File: src/rtl/baud_tick_generator.sv
// Fractional-divisor UART oversample tick and bit tick generator with runtime divisor reload.
// Define BAUD_TICK_SYNC_EN to add the i_sync phase-align input.
module baud_tick_generator #(
    parameter real CLK_FREQ   = 100E6,
    parameter int  BAUD_RATE  = 9600,
    parameter int  OVERSAMPLE = 16,
    parameter int  DIV_NBITS  = 16,
    parameter int  FRAC_NBITS = 4
) (
    input  logic                            i_clk,
    input  logic                            i_rst,
    input  logic                            i_en,
    input  logic [DIV_NBITS+FRAC_NBITS-1:0] i_div,
    input  logic                            i_div_valid,
`ifdef BAUD_TICK_SYNC_EN
    input  logic                            i_sync,
`endif
    output logic                            o_div_pending,
    output logic                            o_tick,
    output logic                            o_bit_tick
);

    localparam int DW   = DIV_NBITS + FRAC_NBITS;
    localparam int OS_W = (OVERSAMPLE > 1) ? $clog2(OVERSAMPLE) : 1;
    localparam real D0_REAL = CLK_FREQ * real'(2 ** FRAC_NBITS) / real'(OVERSAMPLE * BAUD_RATE);
    localparam logic [DW-1:0]        DIV0    = DW'($rtoi(D0_REAL + 0.5));
    localparam logic [DIV_NBITS-1:0] ONE     = DIV_NBITS'(1);
    localparam logic [OS_W-1:0]      OS_ONE  = OS_W'(1);
    localparam logic [OS_W-1:0]      OS_LAST = OS_W'(OVERSAMPLE - 1);

    // Integer parts below 2 would give a zero-length period and stall the counter.
    function automatic logic [DIV_NBITS-1:0] clamp_int(input logic [DW-1:0] d);
        logic [DIV_NBITS-1:0] v;
        v = d[DW-1:FRAC_NBITS];
        return (v < DIV_NBITS'(2)) ? DIV_NBITS'(2) : v;
    endfunction

    logic [DW-1:0]         act_div;
    logic [DW-1:0]         stg_div;
    logic                  pending;
    logic [DIV_NBITS-1:0]  cnt;
    logic [FRAC_NBITS-1:0] frac_acc;
    logic [OS_W-1:0]       os_cnt;
    logic                  tick;
    logic                  bit_tick;

    logic                  at_zero;
    logic                  apply;
    logic                  sync_req;
    logic [DW-1:0]         new_div;
    logic [DIV_NBITS-1:0]  act_int;
    logic [DIV_NBITS-1:0]  new_int;
    logic [FRAC_NBITS:0]   frac_sum;
    logic [DIV_NBITS-1:0]  reload_val;
    logic [DIV_NBITS-1:0]  sync_val;

`ifdef BAUD_TICK_SYNC_EN
    assign sync_req = i_sync & i_en;
`else
    assign sync_req = 1'b0;
`endif

    // A load on the reload cycle itself bypasses the staging register.
    always_comb begin
        at_zero    = (cnt == '0);
        apply      = i_div_valid | pending;
        new_div    = i_div_valid ? i_div : stg_div;
        act_int    = clamp_int(act_div);
        new_int    = clamp_int(new_div);
        frac_sum   = {1'b0, frac_acc} + {1'b0, act_div[FRAC_NBITS-1:0]};
        reload_val = apply ? (new_int - ONE)
                           : (act_int - ONE + DIV_NBITS'(frac_sum[FRAC_NBITS]));
        sync_val   = apply ? (new_int - ONE) : (act_int - ONE);
    end

    always_ff @(posedge i_clk) begin
        if (i_rst) begin
            act_div  <= DIV0;
            stg_div  <= DIV0;
            pending  <= 1'b0;
            cnt      <= clamp_int(DIV0) - ONE;
            frac_acc <= '0;
            os_cnt   <= '0;
            tick     <= 1'b0;
            bit_tick <= 1'b0;
        end else if (sync_req) begin
            cnt      <= sync_val;
            frac_acc <= '0;
            os_cnt   <= '0;
            tick     <= 1'b0;
            bit_tick <= 1'b0;
            pending  <= 1'b0;
            if (apply) act_div <= new_div;
            if (i_div_valid) stg_div <= i_div;
        end else if (i_en && at_zero) begin
            tick     <= 1'b1;
            bit_tick <= (os_cnt == OS_LAST);
            os_cnt   <= (os_cnt == OS_LAST) ? '0 : os_cnt + OS_ONE;
            cnt      <= reload_val;
            if (i_div_valid) stg_div <= i_div;
            if (apply) begin
                act_div  <= new_div;
                frac_acc <= '0;
                pending  <= 1'b0;
            end else begin
                frac_acc <= frac_sum[FRAC_NBITS-1:0];
            end
        end else begin
            tick     <= 1'b0;
            bit_tick <= 1'b0;
            if (i_en) cnt <= cnt - ONE;
            if (i_div_valid) begin
                stg_div <= i_div;
                pending <= 1'b1;
            end
        end
    end

    assign o_tick        = tick;
    assign o_bit_tick    = bit_tick;
    assign o_div_pending = pending;

endmodule

File: config.mk
export PLATFORM = ihp-sg13g2
export DESIGN_NAME = baud_tick_generator
export DESIGN_NICKNAME = d
export VERILOG_FILES = /design/src/rtl/baud_tick_generator.sv
export SDC_FILE = /design/constraint.sdc
export NUM_CORES = 1
export LEC_CHECK = 0
export BUFFER_PORTS_ARGS = -buffer_cell sg13g2_buf_2
export CORE_MARGIN = 22
export CORE_UTILIZATION = 50
export CTS_BUF_LIST = sg13g2_buf_4 sg13g2_buf_8
export CTS_CLUSTER_DIAMETER = 50
export DETAILED_ROUTE_END_ITERATION = 12
export GPL_TIMING_DRIVEN = 0
export PLACE_DENSITY = 0.83
export SLEW_MARGIN = 40
export SYNTH_ARGS = -nofsm -noshare
export SYNTH_HDL_FRONTEND = slang
export SYNTH_SLANG_ARGS = --single-unit
export TNS_END_PERCENT = 1
File: constraint.sdc
create_clock -name i_clk -period 1.6 [get_ports i_clk]
set_clock_uncertainty 0.1 [all_clocks]
set_input_delay 0.32 -clock i_clk [delete_from_list [all_inputs] [get_ports i_clk]]
set_output_delay 0.32 -clock i_clk [all_outputs]
set_load 0.02 [all_outputs]
---- Word-level counts from Yosys, hierarchy flattened ----
Cells that the tools add are included.
storage, ports and cells
  register bits ........................... 67
  bits in latches ......................... 0
  RAM bits ................................ 0
  memory bits (read-only) ................. 0
  input bits .............................. 24
  logic and storage cells ................. 39
  memories kept ........................... 0
cells by class
  add/subtract/negate cells ............... 6
  multiply operators ...................... 0
  divide/modulo/power cells ............... 0
  $lt $le $gt $ge ......................... 2
  eq/ne operators ......................... 2
  shift-type cells ........................ 0
  muxes and demuxes ....................... 12
  bitwise operators ....................... 2
  reduce and logical (&&, ||, !) cells .... 7
operator list
  operator               number
  $mux 16                5
  $sub 16x1->16 const B  3
  $lt 16x2->1 const B    2
  $mux 20                1
  $add 16x1->16          1
  $logic_not 16->1       1
  $mux 4                 2
  $add 4x4->5            1
  $add 4x1->4 const B    1
  $eq 4x4->1 const B     1
  $mux 1                 4
  $reduce_and 2->1       2
  $reduce_bool 2->1      2
  $ne 2x2->1 const B     1
  $reduce_or 2->1        1
  $logic_and 1x1->1      1
  $not 1->1              1
  $or 1x1->1             1

---- Depth between registers and ports, before layout ----
Gate-level depths: netlist of the first run.
  word-level depth ........................ 6
  depth in mapped cells ................... 10
  depth with buffers taken out ............ 7

---- Worst setup path after synthesis of the first run ----
No wires, ideal clock.
  path kind ............................... in2reg
  from .................................... in i_div_valid
  to ...................................... reg cnt[14]
  setup time .............................. 0.138 ns
  data arrival time ....................... 1.344 ns
  required time ........................... 1.362 ns
  setup slack ............................. 0.018 ns
  stages on the path ...................... 9
  path buffers ............................ 3
  cell sequence ........................... buf_4 -> buf_4 -> a21oi_1 -> nand3_1 -> buf_2 -> nor4_2 -> nand2_1 -> xnor2_1 -> a221oi_1
on the way
  cells in the longest elaborated chain, start to end .. 6
ends and longest elaborated chain
  item                  line  source
  from (decl)           14    input logic i_div_valid,
  $mux 20               n/a
  $lt 16x2->1           35    return (v < DIV_NBITS'(2)) ? DIV_NBITS'(2) : v;
  $mux 16               35
  $sub 16x1->16         n/a
  $mux 16 (*)           71    reload_val = apply ? (new_int - ONE)
  $mux 16 (*)           95    end else if (i_en && at_zero) begin
  to (signal assigned)  81    cnt <= clamp_int(DIV0) - ONE;
  to (signal assigned)  87    cnt <= sync_val;
  to (signal assigned)  99    cnt <= reload_val;
  to (decl)             41    logic [DIV_NBITS-1:0] cnt;
Mark *: on every way between the ends. The rest lies on a longest branch, timed or not.
A chain may end at the register's enable or synchronous reset.

---- Worst setup path in the final report of the first run ----
  from .................................... reg cnt[14]
  to ...................................... reg cnt[4]
on the way
  cells in the longest elaborated chain, start to end .. 3
ends and longest elaborated chain
  item                                          line  source
  $logic_not 16->1 (*)                          65    at_zero = (cnt == '0);
  $logic_and 1x1->1 (*)                         95
  $mux 16 or $reduce_bool 2->1 (tied branches)  n/a
Marked as above.

==> results of run 1 <==
-- final timing paths --
kind                          start                endpoint  slack [ps]
min                           i_rst  stg_div[19]$_SDFF_PP0_         100
min reg2reg  os_cnt[3]$_SDFFE_PP0P_   o_bit_tick$_SDFF_PP0_         200
max            cnt[14]$_SDFFE_PP0P_     cnt[4]$_SDFFE_PP0P_         -10
max reg2reg    cnt[14]$_SDFFE_PP0P_     cnt[4]$_SDFFE_PP0P_         -10
-- state kept, by name, summed over array words and instances, names as in the netlist --
name           cells
frac_acc           4
cnt               16
o_bit_tick         1
o_div_pending      1
act_div           20
o_tick             1
os_cnt             4
stg_div           20
-- routing by layer --
layer | GRT usage [%] | share of wire, % | up-vias
Metal1 | - | - | 2020
Metal2 | 21.2 | 51 | 1855
Metal3 | 12.3 | 40 | 231
Metal4 | 1.19 | 9.1 | 5
Metal5 | 0 | 0.31 | -
-- timing repair --
action / in CTS / in global routing
pin swaps: 15 / 26
setup buffers: 24 / 20
hold endpoints to repair: 0 / 0
setup endpoints to repair: 47 / 32
gates resized for setup: 30 / 54
-- Yosys cell counts --
library cell | instances | area share, %
a21oi_1 | 47 | 5.7
buf_4 | 7 | 1.4
nor2_1 | 53 | 5.2
nand2b_1 | 12 | 1.5
nor4_2 | 5 | 1.5
nor2_2 | 6 | 0.88
nor3_2 | 1 | 0.22
nor3_1 | 21 | 2.6
a21o_1 | 11 | 1.9
dfrbpq_1 | 67 | 44
nand2_2 | 1 | 0.15
nand4_1 | 6 | 0.88
xor2_1 | 10 | 2.0
xnor2_1 | 19 | 3.7
nor2b_1 | 13 | 1.6
or3_1 | 4 | 0.68
a21oi_2 | 1 | 0.20
o21ai_1 | 45 | 5.5
nand3_1 | 10 | 1.2
or2_1 | 9 | 1.1
nor4_1 | 8 | 1.2
nand2_1 | 43 | 4.2
and3_1 | 2 | 0.34
a22oi_1 | 9 | 1.3
mux2_1 | 10 | 2.4
or4_1 | 2 | 0.39
or2_2 | 1 | 0.15
nand3b_1 | 3 | 0.51
buf_2 | 6 | 0.73
inv_1 | 14 | 1.0
buf_1 | 14 | 1.4
and2_1 | 11 | 1.3
tiehi | 1 | 0.098
a221oi_1 | 9 | 1.8
buf_8 | 4 | 1.3
-- area by class of cell --
class / count / area (µm²) / area share (%)
multi-input cells: 372 / 3860 / 40.6
flip-flops and latches: 67 / 3300 / 34.7
repair buffers: 85 / 909 / 9.56
tie cells: 67 / 486 / 5.11
plain buffers: 30 / 417 / 4.39
clock buffers: 17 / 392 / 4.12
inverters: 14 / 76.2 / 0.801
clock inverters: 13 / 70.8 / 0.744
-- power by group --
group / switching (mW) / internal, mW
logic: 0.161 / 0.0997
clock network: 0.502 / 0.777
registers: 0.0182 / 2.26
total: 0.681 / 3.14
-- through the flow --
step	setup WS, ps	utilization, %	std cells	instance area [µm²]
floorplan	17.9	-	551	7910
global placement	-397	55.4	576	8140
detailed placement	-771	56.4	597	8290
CTS	-15.8	61.6	651	9040
global route	-94.2	64.8	665	9510
finish	-9.58	64.8	665	9510
-- logic make-up after synthesis --
kind of cell	Yosys count
AND/OR/NAND/NOR	211
AO/OA/AOI/OAI	122
XOR/XNOR	29
buffers and inverters	45
multiplexers	10
flip-flops	67
other	1
-- worst max-delay path, delay by kind of cell (launching register included) --
family / cells / cell delay (ps)
and+or+nand+nor: 4 / 560
buffers and inverters: 5 / 520
AOI/OAI and AO/OA: 2 / 140
DFF: 1 / 190
==> impl_metrics.ini, run 1 <==
[min_path]
hold_path.class = input port to flip-flop
holdPathStages = 2

[sta]
finalWorstSetupSlack_ps = -9.58
fin_hold_ws_ps = 101
rsz0062_at_grt = true
relSlewSlack_pct = 88.3
tightest_slew_ps = 292
drv_fanout = 1
hold_viol_final = 0
timing.fmax_mhz = 621
final.setup.tns_ps = -10.3
drv_slew = 0
timing.final.crit_share_pct = 101
period_needed_ps = 1610
finalSetupViolations = 2

[detailed_routing]
ant_nets = 0
wl_um = 17500
via_count = 4111
metal4_length_um = 1590
first_pass_iters = 5
drc = 0
wl_metal3_um = 6940
viasPerCell = 6.18
drt_iter0_drc = 321
avgRoutedWirePerCell_um = 26.3
drt-metal2-wl_um = 8890

[final_layout]
n_antenna_cell = 0
final_net_count = 678
area.growth.synth_to_final_pct = 28.0
drive_gt1_share_pct = 19.8
fill_cells = 723
mostFrequentLayoutCell = tiehi
final_cell_mix = tiehi, dfrbpq_1, buf_1, nor2_1, o21ai_1

[worst_setup_path]
critPathRequiredTime_ps = 1710
arrival_ps = 1720
crit_fanout = 4
critPathLaunchType = flip-flop
critical_path.most_common_cell = buf_8
max_stage_delay_ps = 200
worstSetupPathType = flip-flop to flip-flop
ff2ff_path_depth = 11
crit_chain = nor4_2 -> buf_1 -> nand4_1 -> buf_2 -> or2_1 -> buf_8 -> nor2_2 -> buf_8 -> buf_8 -> o21ai_1 -> a21oi_1
cpMaxStageDelayCell = nor4_2
worst_setup_path_end_kind = flip-flop

[die]
num_rows = 32
pin_count = 27
die_w_um = 166
taps = 0
initial_utilization_pct = 50.6
dieArea_um2 = 27500
die_y_um = 166
core_um2 = 14700

[synthesis]
synth-compound-area-share_pct = 16.4
syn_inst = 485
syn_avg_cell_area_um2 = 15.3
syn-cell-area_um2 = 7430
synth.area.mux_share_pct = 2.44
synthSimpleGateAreaFrac_pct = 25.5
ys_seq_area_share_pct = 44.2
synth_warnings = 1
synth_comb_area_leader = simple AND/OR/NAND/NOR gates
synth-xor-area-share_pct = 5.66
ys_types = 35
ys_ff_latch = 67

[clocking]
cts.reportedPaths.clkPinSlew_ps = 30
clock_latency_ps = 330
hold_buffers = 0
numClockSinks = 67
cts_tree = built
clockRootBuffer = buf_4
cts_buffer_depth = 2
htreeDepth = 4
cts_buffers = 17

[place]
place.gp.congestion = 0.483
place_hpwl_um = 12600
io_buffers = 25

[pwr]
power_density_nw_per_um2 = 402
peakVddDrop_mv = 13.9
power_mw = 3.82
p_leak_nw = 385

[status]
violations = max-fanout violations, negative setup slack
run_status = finished, violations left

[global_routing]
grt_max_degree = 17
grt_pass1_wl_um = 26300
grt.total_usage_pct = 8.35
antenna_found_initial = 0
grt_pass1_vias = 3917
grt_overflow = 0

[job]
maxCapViolations = 0
(Power assumes the default switching activity.)
==> run 2, diff against run 1 <==
- MAX_ROUTING_LAYER: default -> Metal4
==> impl_metrics.ini, run 2 (same netlist as run 1, synthesis figures left out) <==
[global_routing]
grt_pass1_vias = 3932
grt_overflow = 0
grt_max_degree = 17
grt_pass1_wl_um = 26400
grt.total_usage_pct = 11.6
antenna_found_initial = 0

[die]
core_um2 = 14700
dieArea_um2 = 27500
die_y_um = 166
pin_count = 27
num_rows = 32
die_w_um = 166
taps = 0
initial_utilization_pct = 50.6

[final_layout]
final_cell_mix = tiehi, dfrbpq_1, buf_1, nor2_1, o21ai_1
area.growth.synth_to_final_pct = 28.1
fill_cells = 724
mostFrequentLayoutCell = tiehi
post-route-util_pct = 64.8
top_regs = act_div: 20 flops, stg_div: 20 flops, cnt: 16 flops
n_antenna_cell = 0
drive_gt1_share_pct = 19.8
final_net_count = 678

[worst_setup_path]
crit_cells = 8
crit_buf_inv = 1
cpMaxStageDelayCell = nor4_2
crit_fanout = 6
rrSetupSlack_ps = 4
crit_chain = nor4_2 -> nand4_1 -> or3_1 -> buf_8 -> nor3_1 -> mux2_1 -> nand2_1 -> o21ai_1
arrival_ps = 1710
r2r_start = cnt[2]$_SDFFE_PP0P_
max_stage_delay_ps = 220
r2r_end = cnt[10]$_SDFFE_PP0P_
worstSetupPathType = flip-flop to flip-flop
worst_setup_path_end_kind = flip-flop
ff2ff_path_depth = 8
path_delay_family = simple AND/OR/NAND/NOR gates
critPathLaunchType = flip-flop
critPathRequiredTime_ps = 1710

[sta]
finalWorstSetupSlack_ps = 3.53
final.setup.tns_ps = 0
hold_viol_final = 0
period_needed_ps = 1600
relSlewSlack_pct = 88.7
drv_fanout = 1
timing.final.crit_share_pct = 99.8
fin_hold_ws_ps = 104
finalSetupViolations = 0
tightest_slew_ps = 283
rsz0062_at_grt = true
drv_slew = 0
timing.fmax_mhz = 626

[pwr]
power.share.clock_pct = 33.4
pwr-share-seq_pct = 59.7
power_density_nw_per_um2 = 401
swShare_pct = 17.8
pwr-share-comb_pct = 6.9
power_mw = 3.82
peakVddDrop_mv = 13.8
p_int_mw = 3.14
p_leak_nw = 385
power_switching_uw = 679

[clocking]
cts_buffer_depth = 2
numClockSinks = 67
clock_latency_ps = 330
cts_buffers = 17
hold_buffers = 0
clockRootBuffer = buf_4
htreeDepth = 4
cts_tree = built
cts.reportedPaths.clkPinSlew_ps = 30

[status]
violations = max-fanout violations
run_status = finished, violations left

[detailed_routing]
wl_um = 17600
avgRoutedWirePerCell_um = 26.4
drt-metal2-wl_um = 8930
metal4_length_um = 1580
ant_nets = 0
via_count = 4139
drc = 0
viasPerCell = 6.22
wl_metal3_um = 7080
top_layer = Metal4
first_pass_iters = 5
drt_iter0_drc = 330

[place]
place.gp.congestion = 0.595
dp_slack_ps = -771
io_buffers = 25
place_hpwl_um = 12600

[min_path]
hold_path.class = input port to flip-flop
holdPathStages = 2
min_from = i_rst
holdPathEnd = stg_div[19]$_SDFF_PP0_

[job]
maxCapViolations = 0
[run 2: worst reg2reg max path, stage delays in order (launching register included)]
cell and delay [ps]:
dfrbpq_2 190, nor4_2 220, nand4_1 180, or3_1 190, buf_8 90, nor3_1 170, mux2_1 210, nand2_1 50
o21ai_1 60
[run 2: power groups by stage]
| stage | Clock (mW) | Sequential [mW] | Combinational, mW |
|---|---|---|---|
| floorplan | 0 | 2.30 | 0.151 |
| global placement | 0 | 2.30 | 0.221 |
| detailed placement | 0 | 2.30 | 0.237 |
| CTS | 1.30 | 2.28 | 0.246 |
| global route | 1.37 | 2.28 | 0.287 |
| finish | 1.28 | 2.28 | 0.262 |
[run 2: cell type report]
type | instances | area [µm²] | share of cell area [%]
timing repair buffer | 85 | 918 | 9.64
tie | 67 | 486 | 5.11
clock buffer | 17 | 392 | 4.12
sequential | 67 | 3300 | 34.7
buffer | 30 | 417 | 4.38
clock inverter | 13 | 70.8 | 0.743
inverter | 14 | 76.2 | 0.800
multi-input combinational | 372 | 3860 | 40.5
[run 2: what timing repair did]
action,in CTS,in global routing
resized for setup,30,55
setup buffers,24,20
pin swaps,15,26
endpoints found under the setup margin,47,32
[run 2: through the flow]
step,area (µm²),instances
finish,9520,665
global route,9520,665
CTS,9040,651
detailed placement,8290,597
global placement,8140,576
floorplan,7910,551
[run 2: layer usage]
layer	vias to the layer above	track usage, %
Metal2	1883	21.2
Metal3	235	12.2
Metal5	-	-
Metal4	0	1.19
Metal1	2021	-
[run 2: how the worst max path moves through the flow]
stage                              start                       end  slack [ps]
finish               cnt[2]$_SDFFE_PP0P_      cnt[10]$_SDFFE_PP0P_           4
global route        cnt[11]$_SDFFE_PP0P_       cnt[4]$_SDFFE_PP0P_         -90
CTS                 cnt[14]$_SDFFE_PP0P_      cnt[15]$_SDFFE_PP0P_         -20
detailed placement           i_div_valid  act_div[13]$_SDFFE_PP1P_        -770
global placement             i_div_valid      cnt[15]$_SDFFE_PP0P_        -400
floorplan                    i_div_valid      cnt[14]$_SDFFE_PP0P_          20
==> run 3, diff against run 2 <==
- CAP_MARGIN: default -> 20
- RECOVER_POWER: default -> 25
==> impl_metrics.ini, run 3 (same netlist as run 1, synthesis figures left out) <==
[status]
run_status = finished, violations left
violations = max-fanout violations

[die]
die_y_um = 166
dieArea_um2 = 27500
num_rows = 32
core_um2 = 14700
die_w_um = 166
taps = 0
initial_utilization_pct = 50.6
pin_count = 27

[pwr]
swShare_pct = 17.7
pwr-share-seq_pct = 59.8
power_density_nw_per_um2 = 402
peakVddDrop_mv = 13.8
p_leak_nw = 385
pwr-share-comb_pct = 6.8
p_int_mw = 3.14
power_switching_uw = 677
power.share.clock_pct = 33.5

[sta]
relSlewSlack_pct = 88.7
timing.fmax_mhz = 626
drv_slew = 0
tightest_slew_ps = 283
rsz0062_at_grt = true
fin_hold_ws_ps = 119
timing.final.crit_share_pct = 99.8
finalSetupViolations = 0
drv_fanout = 1
period_needed_ps = 1600
hold_viol_final = 0

[clocking]
cts_buffers = 17
cts_buffer_depth = 2
numClockSinks = 67
cts_tree = built
clockRootBuffer = buf_4
cts.reportedPaths.clkPinSlew_ps = 30
hold_buffers = 0
htreeDepth = 4
clock_latency_ps = 340

[detailed_routing]
first_pass_iters = 5
via_count = 4135
ant_nets = 0
wl_um = 17600
drc = 0
avgRoutedWirePerCell_um = 26.4
viasPerCell = 6.22
drt_iter0_drc = 329

[global_routing]
metal3_usage_pct = 12.2
grt_max_degree = 17
grt_overflow = 0
antenna_found_initial = 0
use_metal4_pct = 1.19
grtUsagemetal2_pct = 21.2
grt.total_usage_pct = 11.6
grt.busiest_layer = Metal2
grt_pass1_vias = 3932
grt_pass1_wl_um = 26400

[job]
maxCapViolations = 0

[final_layout]
final_net_count = 678
fin_cells = 665
top_regs = act_div: 20 flops, stg_div: 20 flops, cnt: 16 flops
drive_gt1_share_pct = 18.9
area.growth.synth_to_final_pct = 27.8
fill_cells = 727
mostFrequentLayoutCell = tiehi
final_cell_mix = tiehi, buf_1, dfrbpq_1, nor2_1, o21ai_1
n_antenna_cell = 0

[worst_setup_path]
critPathRequiredTime_ps = 1710
arrival_ps = 1710
worstSetupPathType = flip-flop to flip-flop
critPathLaunchType = flip-flop
worst_setup_path_end_kind = flip-flop
crit_fanout = 6

[place]
place_hpwl_um = 12600
io_buffers = 25
place.gp.congestion = 0.595
dp_cells = 597

[min_path]
hold_path.class = input port to flip-flop
## run 3: cell count changes in the layout (fill, tap and decap cells not counted)
cell,before,now
buf_1,52,58
buf_2,38,33
buf_8,30,29
## run 3: stage by stage
step	utilization [%]	area (µm²)	setup TNS (ps)	power (mW)	worst slack, ps
4_1_cts	61.6	9040	-15.8	3.82	-15.8
3_5_place_dp	56.4	8290	-28300	2.54	-771
2_1_floorplan	-	7910	0	2.45	17.9
5_1_grt	64.6	9500	-1640	3.94	-94.0
6_report	64.6	9500	0	3.82	3.47
3_3_place_gp	55.4	8140	-5120	2.52	-397
## run 3: path summary, 6_finish.rpt
check,cells past startpoint,start,slack (ps),end
worst max-delay path,8,cnt[2]$_SDFFE_PP0P_,3,cnt[10]$_SDFFE_PP0P_
worst min-delay path,3,i_div[3],120,stg_div[3]$_SDFF_PP0_
worst max register to register,8,cnt[2]$_SDFFE_PP0P_,3,cnt[10]$_SDFFE_PP0P_
worst min register to register,2,os_cnt[3]$_SDFFE_PP0P_,200,o_bit_tick$_SDFF_PP0_
## run 3: power groups by stage
stage,clock network [mW],logic [mW],registers [mW]
after floorplan,0,0.151,2.30
after global placement,0,0.221,2.30
after detailed placement,0,0.237,2.30
after CTS,1.30,0.246,2.28
after global routing,1.37,0.284,2.28
final,1.28,0.258,2.28
## run 3: what timing repair did
item,in CTS,in global routing
setup endpoints to repair,47,32
resized for setup,30,55
gates cloned,0,0
pin swaps,15,26
setup buffers,24,20
## run 3: layout make-up
class | count | area (µm²) | area share, %
clock inverter | 13 | 70.8 | 0.745
tie | 67 | 486 | 5.12
multi-input combinational | 372 | 3860 | 40.7
clock buffer | 17 | 392 | 4.13
inverter | 14 | 76.2 | 0.802
buffer | 30 | 399 | 4.20
sequential | 67 | 3300 | 34.8
timing repair buffer | 85 | 911 | 9.59
## run 3: worst max-delay path: stages, from the launching register on
cell      delay [ps]
dfrbpq_2         190
nor4_2           220
nand4_1          180
or3_1            190
buf_8             90
nor3_1           170
mux2_1           210
nand2_1           50
o21ai_1           60
## run 3: routing by layer
layer / wire (µm) / part of all wire (%) / vias to the layer above
Metal5: 0 / 0 / -
Metal4: 1590 / 9.1 / 0
Metal3: 7050 / 40 / 242
Metal2: 8910 / 51 / 1868
Metal1: - / - / 2025
